===== config.mk =====
export PLATFORM = ihp-sg13g2
export DESIGN_NAME = timer_share_arbiter
export DESIGN_NICKNAME = d
export VERILOG_FILES = /design/src/rtl/timer_share_arbiter.sv
export SDC_FILE = /design/constraint.sdc
export NUM_CORES = 1
export LEC_CHECK = 0
export BUFFER_PORTS_ARGS = -buffer_cell sg13g2_buf_2
export CAP_MARGIN = 20
export CORE_MARGIN = 22
export CORE_UTILIZATION = 50
export DETAILED_ROUTE_END_ITERATION = 8
export GPL_TIMING_DRIVEN = 0
export HOLD_SLACK_MARGIN = 0.08
export PLACE_DENSITY = 0.8
export REMOVE_ABC_BUFFERS = 1
export SYNTH_ARGS = -nofsm -noshare
export SYNTH_HDL_FRONTEND = slang
export SYNTH_SLANG_ARGS = --single-unit

===== constraint.sdc =====
create_clock -name clk -period 1.9 [get_ports clk]
set_input_delay 0.19 -clock clk [delete_from_list [all_inputs] [get_ports clk]]
set_output_delay 0.19 -clock clk [all_outputs]
set_load 0.02 [all_outputs]

===== src/rtl/timer_share_arbiter.sv =====
// Round-robin scheduler sharing one down-counting interval timer among NREQ requesters.
// Grant appears 1 cycle after the load edge; a requester waits (req held) until it wins arbitration.
module timer_share_arbiter #(
  parameter int NREQ  = 4,
  parameter int WIDTH = 8
) (
  input  logic                  clk,
  input  logic                  reset_n,
  input  logic [NREQ-1:0]       req,
  input  logic [NREQ*WIDTH-1:0] len,
  output logic [NREQ-1:0]       grant,
  output logic [NREQ-1:0]       done,
  output logic [WIDTH-1:0]      count,
  output logic                  busy
);

  localparam int PW = (NREQ > 1) ? $clog2(NREQ) : 1;

  typedef enum logic [1:0] {IDLE, RUN, DONE} state_t;

  state_t           state_q, state_d;
  logic [PW-1:0]    ptr_q, ptr_d;
  logic [NREQ-1:0]  grant_q, grant_d;
  logic [NREQ-1:0]  done_q, done_d;
  logic [WIDTH-1:0] count_q, count_d;
  logic             busy_q, busy_d;

  logic [NREQ-1:0]  arb_req;
  logic             win_vld;
  logic [PW-1:0]    win_idx;
  logic [NREQ-1:0]  win_oh;
  logic [WIDTH-1:0] win_len;

  // Two passes: indices above ptr first, then wrap to the low indices.
  always_comb begin
    arb_req = (state_q == DONE) ? (req & ~done_q) : req;
    win_vld = 1'b0;
    win_idx = ptr_q;
    win_oh  = '0;
    win_len = '0;
    for (int i = 0; i < NREQ; i++) begin
      if (!win_vld && arb_req[i] && (i > int'(ptr_q))) begin
        win_vld   = 1'b1;
        win_idx   = PW'(i);
        win_oh[i] = 1'b1;
        win_len   = len[i*WIDTH +: WIDTH];
      end
    end
    for (int i = 0; i < NREQ; i++) begin
      if (!win_vld && arb_req[i] && (i <= int'(ptr_q))) begin
        win_vld   = 1'b1;
        win_idx   = PW'(i);
        win_oh[i] = 1'b1;
        win_len   = len[i*WIDTH +: WIDTH];
      end
    end
    if (win_len == '0) win_len = WIDTH'(1);
  end

  always_comb begin
    state_d = state_q;
    ptr_d   = ptr_q;
    grant_d = grant_q;
    done_d  = '0;
    count_d = count_q;
    busy_d  = busy_q;
    case (state_q)
      IDLE, DONE: begin
        if (win_vld) begin
          state_d = RUN;
          ptr_d   = win_idx;
          grant_d = win_oh;
          count_d = win_len;
          busy_d  = 1'b1;
        end else begin
          state_d = IDLE;
          grant_d = '0;
          count_d = '0;
          busy_d  = 1'b0;
        end
      end
      RUN: begin
        // grant_q is one-hot here, so it selects the owner's req bit.
        if ((req & grant_q) == '0) begin
          state_d = IDLE;
          grant_d = '0;
          count_d = '0;
          busy_d  = 1'b0;
        end else if (count_q <= WIDTH'(1)) begin
          state_d = DONE;
          grant_d = '0;
          done_d  = grant_q;
          count_d = '0;
          busy_d  = 1'b1;
        end else begin
          count_d = count_q - WIDTH'(1);
        end
      end
      default: begin
        state_d = IDLE;
        grant_d = '0;
        count_d = '0;
        busy_d  = 1'b0;
      end
    endcase
  end

  always_ff @(posedge clk or negedge reset_n) begin
    if (!reset_n) begin
      state_q <= IDLE;
      ptr_q   <= PW'(NREQ - 1);
      grant_q <= '0;
      done_q  <= '0;
      count_q <= '0;
      busy_q  <= 1'b0;
    end else begin
      state_q <= state_d;
      ptr_q   <= ptr_d;
      grant_q <= grant_d;
      done_q  <= done_d;
      count_q <= count_d;
      busy_q  <= busy_d;
    end
  end

  assign grant = grant_q;
  assign done  = done_q;
  assign count = count_q;
  assign busy  = busy_q;

endmodule


==> impl_metrics.ini, run 1 <==
[floorplan]
die_area_mm2 = 0.0128
coreArea_mm2 = 0.00467
fp.dieW_um = 113
io_pins = 55
rows = 18
taps = 0
initial_core_util_pct = 51.2
die_h_um = 113

[grt]
grt_max_degree = 9
antenna_found_initial = 0
grt-ovfl-total = 0
grt_pass1_wl_um = 10200
track_usage_pct = 7.46
grt_pass1_vias = 1457

[job]
maxCapViolations = 0

[clock_network]
postCtsHoldBufs = 0
cts-buffers-inserted = 5
ctsHtreeMaxLevel = 2
clk_latency_ns = 0.20
clk_pin_slew_ns = 0.07
cts_tree = done
cts.sinks = 21
cts.path.max_buffers = 2
cts_root_buf = buf_2

[layout]
drive_gt1_share_pct = 27.6
nFillCells = 246
finalNonFillerCells = 239
multiInputGateArea_mm2 = 0.00119
area_growth_syn_to_layout_pct = 26.7
final_cell_area_mm2 = 0.00303
diodes = 0
seqCellArea_mm2 = 0.00103
fin_nets = 276

[pwr]
peakVddDrop_mv = 6.89
power_density_mw_per_mm2 = 580
total_leakage_power_uw = 0.120

[place]
portBuffers = 54
place_ws_ns = -0.184
post-dp-hpwl_um = 5600
dp_cells = 223
dpl-instance-area_mm2 = 0.00290
gp_routability_congestion = 0.600

[worst_setup_path]
r2r_slack_ns = 0.10
end_kind = flop
r2r-end = count[0]$_DFF_PN0_
r2r_start = state_q[0]$_DFFE_PN0P_
path_class = reg -> reg
cpMostUsedCell = buf_2
crit_chain = buf_1 > buf_2 > nand3b_1 > a22oi_1 > o21ai_1 > a21oi_2 > buf_2 > a221oi_1 > and4_1 > a21o_1
crit_path_start_kind = flop
crit_required_ns = 1.99
ff2ff_path_depth = 10
slowest_stage = a221oi_1
path_max_fanout = 8
critPathArrivalTime_ns = 1.89
cpPeakStageDelay_ns = 0.19

[sta]
finalMaxSlewViolations = 0
setup_violations = 0
fmax_ghz = 0.556
period_minus_slack_ns = 1.80
drv_fanout = 0
setup_slack_ns = 0.101
fin_crit_sh_pct = 94.7
hold_violations = 0
tightest_slew_ns = 0.248
finClkSkew_ns = 0.00964
worst_slew_margin_rel_pct = 90.1

[detailed_routing]
wl_metal4_um = 608
drtIter0Drc = 160
vias = 1577
wirelength_metal2_um = 3330
vias_per_cell = 6.60
drt-pass1-iter-count = 4
wl_per_cell_um = 28.9
ant_nets = 0
metal3_length_um = 2960
drc = 0
totalWireLength_um = 6910

[synthesis]
syn_area_mm2 = 0.00239
avgSynthCellArea_um2 = 14.7
yosys-top-cells-count = o21ai_1 (28), dfrbpq_1 (21), inv_1 (17), nand2_1 (11)
synth_top_cell_by_area = dfrbpq_1
yosysWarnings = 1
synth.distinct_cells = 25
ys_ff_latch = 21
synth_top_area_share_pct = 43.0
syn_inst = 163
ys.flop_type = dfrbpq_1
synthTopCellsByArea = dfrbpq_1 (43%), o21ai_1 (11%), a221oi_1 (6.1%)
yosysSeqAreaShare_pct = 43.0
yosysMostFrequentCell = o21ai_1

[outcome]
status = completed

[worst_hold_path]
min_delay_path_depth = 3
min_from = len[30]
min_path_type = in -> reg
min_to = count[6]$_DFF_PN0_
placed cells by master, fill, tap and decap left out, drive strengths merged, types with 6 or more instances in the layout:
master	Yosys	layout
buf	8	81
o21ai	28	28
dfrbpq	21	21
inv	17	20
nand2	11	11
a22oi	10	10
nand4	10	10
a221oi	10	10
and2	7	7
nor2b	7	7
nor2	6	6
a21oi	6	6
registers in the layout, summed over array words and instances (netlist names):
register  count
state_q       2
ptr_q         2
done          4
count         8
grant         4
busy          1
per-stage QoR:
stage          setup TNS [ns]  util [%]  hold WS [ns]  power, uW
2_1_floorplan               0         -         0.287       1290
3_3_place_gp           -0.430      59.9         0.286       1500
3_5_place_dp           -0.317      62.1         0.304       1580
4_1_cts                     0      63.6         0.249       1740
5_1_grt               -0.0230      64.9         0.254       1860
6_report                    0      64.9         0.260       1760
metal layers:
metal	GRT usage [%]	part of all wire, %
Metal2	19.4	48
Metal5	0	0.22
Metal4	0.232	8.8
Metal3	11.3	43
worst max-delay path: cells and delay by family (launching register included):
family                 cells  cell delay, ns
buffers and inverters      3            0.44
AND/OR/NAND/NOR            2            0.34
flip-flops                 1            0.18
AO/OA/AOI/OAI              5            0.73
worst max path at each step:
| stage | start | end | slack, ns | cells past startpoint |
|---|---|---|---|---|
| global placement | state_q[0]$_DFFE_PN0P_ | count[0]$_DFF_PN0_ | -0.19 | 7 |
| finish | state_q[0]$_DFFE_PN0P_ | count[0]$_DFF_PN0_ | 0.10 | 10 |
| floorplan | state_q[0]$_DFFE_PN0P_ | count[0]$_DFF_PN0_ | 0.28 | 7 |
| detailed placement | state_q[0]$_DFFE_PN0P_ | count[0]$_DFF_PN0_ | -0.18 | 10 |
| CTS | state_q[0]$_DFFE_PN0P_ | count[0]$_DFF_PN0_ | 0.04 | 10 |
| global route | state_q[0]$_DFFE_PN0P_ | count[0]$_DFF_PN0_ | -0.01 | 11 |
power breakdown:
part | internal (uW) | switching (uW) | total, uW
Combinational | 299 | 440 | 739
Clock | 57.3 | 97.9 | 155
Sequential | 783 | 79.4 | 862
repair_timing:
action,in CTS,in global routing
setup endpoints to repair,5,3
setup buffers,1,7
gates resized for setup,1,4
pin swaps,1,6
cell type report:
cell class,instances,share of cell area [%]
Clock buffer,5,1.50
Clock inverter,3,0.539
Inverter,17,3.05
Multi-Input combinational cell,117,39.2
Sequential cell,21,34.0
Timing Repair Buffer,76,21.7
cells by family after synthesis:
kind of cell / count (synthesis) / share of synthesized area [%]
AND/OR/NAND/NOR: 58 / 22.9
flip-flops: 21 / 43.0
XOR/XNOR: 2 / 1.21
AO/OA/AOI/OAI: 57 / 25.6
buffers and inverters: 25 / 7.28
Note: power is estimated with default switching activity, not from simulation.
==> inputs of run 2 (changes only) <==
--- a/config.mk
+++ b/config.mk
@@ -8,11 +8,11 @@
 export BUFFER_PORTS_ARGS = -buffer_cell sg13g2_buf_2
 export CAP_MARGIN = 20
 export CORE_MARGIN = 22
-export CORE_UTILIZATION = 50
+export CORE_UTILIZATION = 46
 export DETAILED_ROUTE_END_ITERATION = 8
 export GPL_TIMING_DRIVEN = 0
 export HOLD_SLACK_MARGIN = 0.08
-export PLACE_DENSITY = 0.8
+export PLACE_DENSITY = 0.78
 export REMOVE_ABC_BUFFERS = 1
 export SYNTH_ARGS = -nofsm -noshare
 export SYNTH_HDL_FRONTEND = slang
==> constraint.sdc (replaced) <==
create_clock -name clk -period 1.47 [get_ports clk]
set_input_delay 0.147 -clock clk [delete_from_list [all_inputs] [get_ports clk]]
set_output_delay 0.147 -clock clk [all_outputs]
set_load 0.02 [all_outputs]
==> impl_metrics.ini, run 2 (synthesis gave the netlist of run 1 again) <==
[grt]
track_usage_pct = 6.96
grt_pass1_vias = 1561
antenna_found_initial = 0
grt_max_degree = 9
grt-ovfl-total = 0
grt_pass1_wl_um = 10500

[worst_setup_path]
end_kind = flop
slowest_stage = a221oi_1
path_class = reg -> reg
crit_buf_inv = 2
critPathArrivalTime_ns = 1.59
path_max_fanout = 8
crit_chain = buf_8 > nand3b_1 > a22oi_1 > o21ai_1 > a21oi_2 > buf_2 > a221oi_1 > and4_1 > a21o_1
crit_required_ns = 1.55
cpPeakStageDelay_ns = 0.22
cpLargestDelayFamily = compound AO/OA/AOI/OAI gates
crit_path_start_kind = flop

[place]
place_ws_ns = -0.425
gp_routability_congestion = 0.589
portBuffers = 54
post-dp-hpwl_um = 5280

[clock_network]
postCtsHoldBufs = 0
cts.path.max_buffers = 2
cts_tree = done
clk_latency_ns = 0.19
cts_root_buf = buf_4
clk_pin_slew_ns = 0.05
cts-buffers-inserted = 5
ctsHtreeMaxLevel = 2
cts.sinks = 21

[detailed_routing]
drc = 0
ant_nets = 0
drt-pass1-iter-count = 4
vias_per_cell = 6.20
drtIter0Drc = 150
totalWireLength_um = 6890
wl_per_cell_um = 27.0
vias = 1580

[sta]
rsz0062_at_grt = yes
fin_hold_ws_ns = 0.226
drv_fanout = 0
setup_slack_ns = -0.0372
setup_violations = 1
finClkSkew_ns = 0.00858
fmax_ghz = 0.663
worst_slew_margin_rel_pct = 90.3
tns_ns = -0.0372
tightest_slew_ns = 0.242
finalMaxSlewViolations = 0
fin_crit_sh_pct = 103
period_minus_slack_ns = 1.51
hold_violations = 0

[floorplan]
taps = 0
io_pins = 55
rows = 18
initial_core_util_pct = 48.8
fp.dieW_um = 116
die_h_um = 116
coreArea_mm2 = 0.00490
die_area_mm2 = 0.0135

[layout]
diodes = 0
largest_reg_flops = 8
final_cell_mix = buf_2 (60), buf_1 (29), o21ai_1 (28), inv_1 (20), dfrbpq_1 (20)
fin_nets = 292
drive_gt1_share_pct = 27.8
nFillCells = 276
final_common_cell = buf_2
area_growth_syn_to_layout_pct = 34.1

[job]
maxCapViolations = 0

[pwr]
power_density_mw_per_mm2 = 746
peakVddDrop_mv = 6.30
total_leakage_power_uw = 0.121

[outcome]
violations = setup timing
status = finished with violations

[worst_hold_path]
min_path_type = in -> reg
run 2: changes by cell type in the layout (fill, tap and decap cells not counted):
cell	previous run	this run
dfrbpq_1	21	20
buf_1	17	29
buf_8	0	1
buf_2	64	60
buf_4	0	7
dfrbpq_2	0	1
run 2: metrics by stage:
stage / instance area [um2] / cells / total power, uW / util [%]
after CTS: 3160 / 249 / 2370 / 64.5
final: 3210 / 255 / 2390 / 65.5
after detailed placement: 2910 / 224 / 2030 / 59.4
after global routing: 3210 / 255 / 2540 / 65.5
after global placement: 2800 / 209 / 1940 / 57.1
after floorplan: 2310 / 155 / 1670 / -
run 2: worst register-to-register path, stage by stage (launching register included):
cell and delay (ns):
dfrbpq_2 0.20, buf_8 0.08, nand3b_1 0.11, a22oi_1 0.13, o21ai_1 0.14, a21oi_2 0.09
buf_2 0.13, a221oi_1 0.22, and4_1 0.20, a21o_1 0.10
run 2: final timing paths:
path	start	endpoint	slack, ns	cells after the start
max	state_q[0]$_DFFE_PN0P_	count[0]$_DFF_PN0_	-0.04	9
min	len[30]	count[6]$_DFF_PN0_	0.23	3
max reg2reg	state_q[0]$_DFFE_PN0P_	count[0]$_DFF_PN0_	-0.04	9
min reg2reg	count[7]$_DFF_PN0_	count[7]$_DFF_PN0_	0.31	2
max in group asynchronous	reset_n	done[0]$_DFF_PN0_	0.83	3
min in group asynchronous	reset_n	state_q[1]$_DFFE_PN0P_	0.32	2
run 2: layout make-up:
| cell class | instances | area, um2 | share of cell area, % |
|---|---|---|---|
| multi-input cells | 117 | 1190 | 37.0 |
| repair buffers | 92 | 807 | 25.2 |
| inverters | 17 | 92.5 | 2.88 |
| clock inverters | 3 | 16.3 | 0.509 |
| flip-flops and latches | 21 | 1030 | 32.1 |
| clock buffers | 5 | 72.6 | 2.26 |
run 2: power breakdown:
part           internal [uW]  switching, uW
logic                    437            569
clock network            132            135
registers               1020            101
total                   1590            805
run 2: what timing repair did:
item / 4_1_cts / 5_1_grt
hold endpoints to repair: 0 / 0
pin swaps: 13 / 10
setup buffers: 19 / 6
endpoints found under the setup margin: 9 / 8
gates resized for setup: 10 / 2
run 2: metal layers:
layer   vias up  global-route usage, %  wire length (um)
Metal4        2                      0               393
Metal2      698                   18.3              3470
Metal3       81                   10.5              3010
Metal1      799                      -                 -
Metal5        -                      0                 8
==> inputs of run 3 (changes only) <==
==> constraint.sdc (replaced) <==
create_clock -name clk -period 1.25 [get_ports clk]
set_input_delay 0.125 -clock clk [delete_from_list [all_inputs] [get_ports clk]]
set_output_delay 0.125 -clock clk [all_outputs]
set_load 0.02 [all_outputs]
==> impl_metrics.ini, run 3 (synthesis gave the netlist of run 1 again) <==
[outcome]
status = finished with violations
violations = setup timing

[grt]
track_usage_pct = 7.02
grt_pass1_wl_um = 10600
grt-ovfl-total = 0
grt_pass1_vias = 1598
antenna_found_initial = 0
grt_max_degree = 9

[sta]
setup_slack_ns = -0.218
hold_violations = 0
rsz0062_at_grt = yes
setup_violations = 9
finClkSkew_ns = 0.00868
finalMaxSlewViolations = 0
fmax_ghz = 0.681
drv_fanout = 0
tightest_slew_ns = 0.238
tns_ns = -1.22
fin_crit_sh_pct = 117
worst_slew_margin_rel_pct = 90.5
period_minus_slack_ns = 1.47

[clock_network]
postCtsHoldBufs = 0
clk_latency_ns = 0.19
ctsHtreeMaxLevel = 2
cts.path.max_buffers = 2
cts_root_buf = buf_4
clk_pin_slew_ns = 0.05
cts.sinks = 21
cts-buffers-inserted = 5
cts_tree = done

[floorplan]
fp.dieW_um = 116
coreArea_mm2 = 0.00490
die_h_um = 116
initial_core_util_pct = 48.8
die_area_mm2 = 0.0135
rows = 18
io_pins = 55
taps = 0

[worst_setup_path]
crit_required_ns = 1.33
cpPeakStageDelay_ns = 0.23
critPathArrivalTime_ns = 1.54
path_class = reg -> reg
crit_buf_inv = 2
r2r_start = state_q[0]$_DFFE_PN0P_
end_kind = flop
path_max_fanout = 8
cp-startpoint = state_q[0]$_DFFE_PN0P_
crit_chain = nand3b_1 > buf_1 > a22oi_1 > o21ai_1 > a21oi_2 > buf_2 > a221oi_1 > and4_1 > a21o_1
cpLargestDelayFamily = compound AO/OA/AOI/OAI gates
slowest_stage = a221oi_1
crit_path_start_kind = flop

[detailed_routing]
dr.max_layer_used = Metal4
drc = 0
wl_per_cell_um = 26.3
wl_metal4_um = 431
drt-pass1-iter-count = 4
wirelength_metal2_um = 3380
ant_nets = 0
vias = 1603
vias_per_cell = 6.14
drtIter0Drc = 180
totalWireLength_um = 6870
metal3_length_um = 3070

[place]
post-dp-hpwl_um = 5280
gp_routability_congestion = 0.589
dp_cells = 224
portBuffers = 54

[job]
maxCapViolations = 0

[layout]
final_common_cell = buf_2
fin_nets = 298
diodes = 0
finalNonFillerCells = 261
nFillCells = 264
area_growth_syn_to_layout_pct = 36.2
final_cell_mix = buf_2 (61), buf_1 (34), o21ai_1 (28), inv_1 (19), dfrbpq_1 (19)
drive_gt1_share_pct = 29.1
largest_reg_flops = 8

[pwr]
total_power_uw = 2830
total_leakage_power_uw = 0.120
peakVddDrop_mv = 10.5
power_density_mw_per_mm2 = 869

[worst_hold_path]
min_path_type = in -> reg
min_from = req[1]
run 3: per-layer routing:
layer	up-vias	track usage, %
Metal4	0	0
Metal2	707	18.6
Metal5	-	0
Metal1	807	-
Metal3	89	10.6
run 3: worst register-to-register path, stage delays in order, from the launching register on:
cell      delay [ns]
dfrbpq_2        0.22
nand3b_1        0.11
buf_1           0.09
a22oi_1         0.07
o21ai_1         0.13
a21oi_2         0.09
buf_2           0.13
a221oi_1        0.23
and4_1          0.20
a21o_1          0.10
run 3: path summary, 6_finish.rpt:
kind / cells past startpoint / endpoint / slack [ns]
worst min register to register: 2 / count[7]$_DFF_PN0_ / 0.31
worst max-delay path: 9 / count[0]$_DFF_PN0_ / -0.22
worst min-delay path: 5 / grant[1]$_DFFE_PN0P_ / 0.26
worst max register to register: 9 / count[0]$_DFF_PN0_ / -0.22
max in group asynchronous: 3 / done[0]$_DFF_PN0_ / 0.63
min in group asynchronous: 2 / state_q[1]$_DFFE_PN0P_ / 0.31
run 3: timing repair:
item | 4_1_cts | 5_1_grt
endpoints found under the setup margin | 16 | 14
resized for setup | 12 | 7
endpoints found under the hold margin | 0 | 0
setup buffers | 26 | 8
cloned | 0 | 0
pin swaps | 21 | 18
run 3: layout make-up:
cell class / count / area [um2] / area share [%]
timing repair buffer: 98 / 844 / 25.9
sequential: 21 / 1030 / 31.7
inverter: 17 / 94.3 / 2.90
clock buffer: 5 / 72.6 / 2.23
multi-input combinational: 117 / 1200 / 36.8
clock inverter: 3 / 16.3 / 0.501
run 3: per-stage QoR:
stage	worst slack, ns	instance area, um2	hold WS (ns)	utilization [%]
after floorplan	-0.370	2310	0.222	-
after global placement	-0.808	2800	0.291	57.1
after detailed placement	-0.645	2910	0.298	59.4
after CTS	-0.189	3220	0.210	65.6
after global routing	-0.313	3260	0.257	66.5
final	-0.218	3260	0.260	66.5
run 3: report_power, final:
| group | internal, uW | total (uW) | switching [uW] |
|---|---|---|---|
| sequential | 1200 | 1330 | 128 |
| clock | 155 | 312 | 157 |
| combinational | 518 | 1190 | 671 |
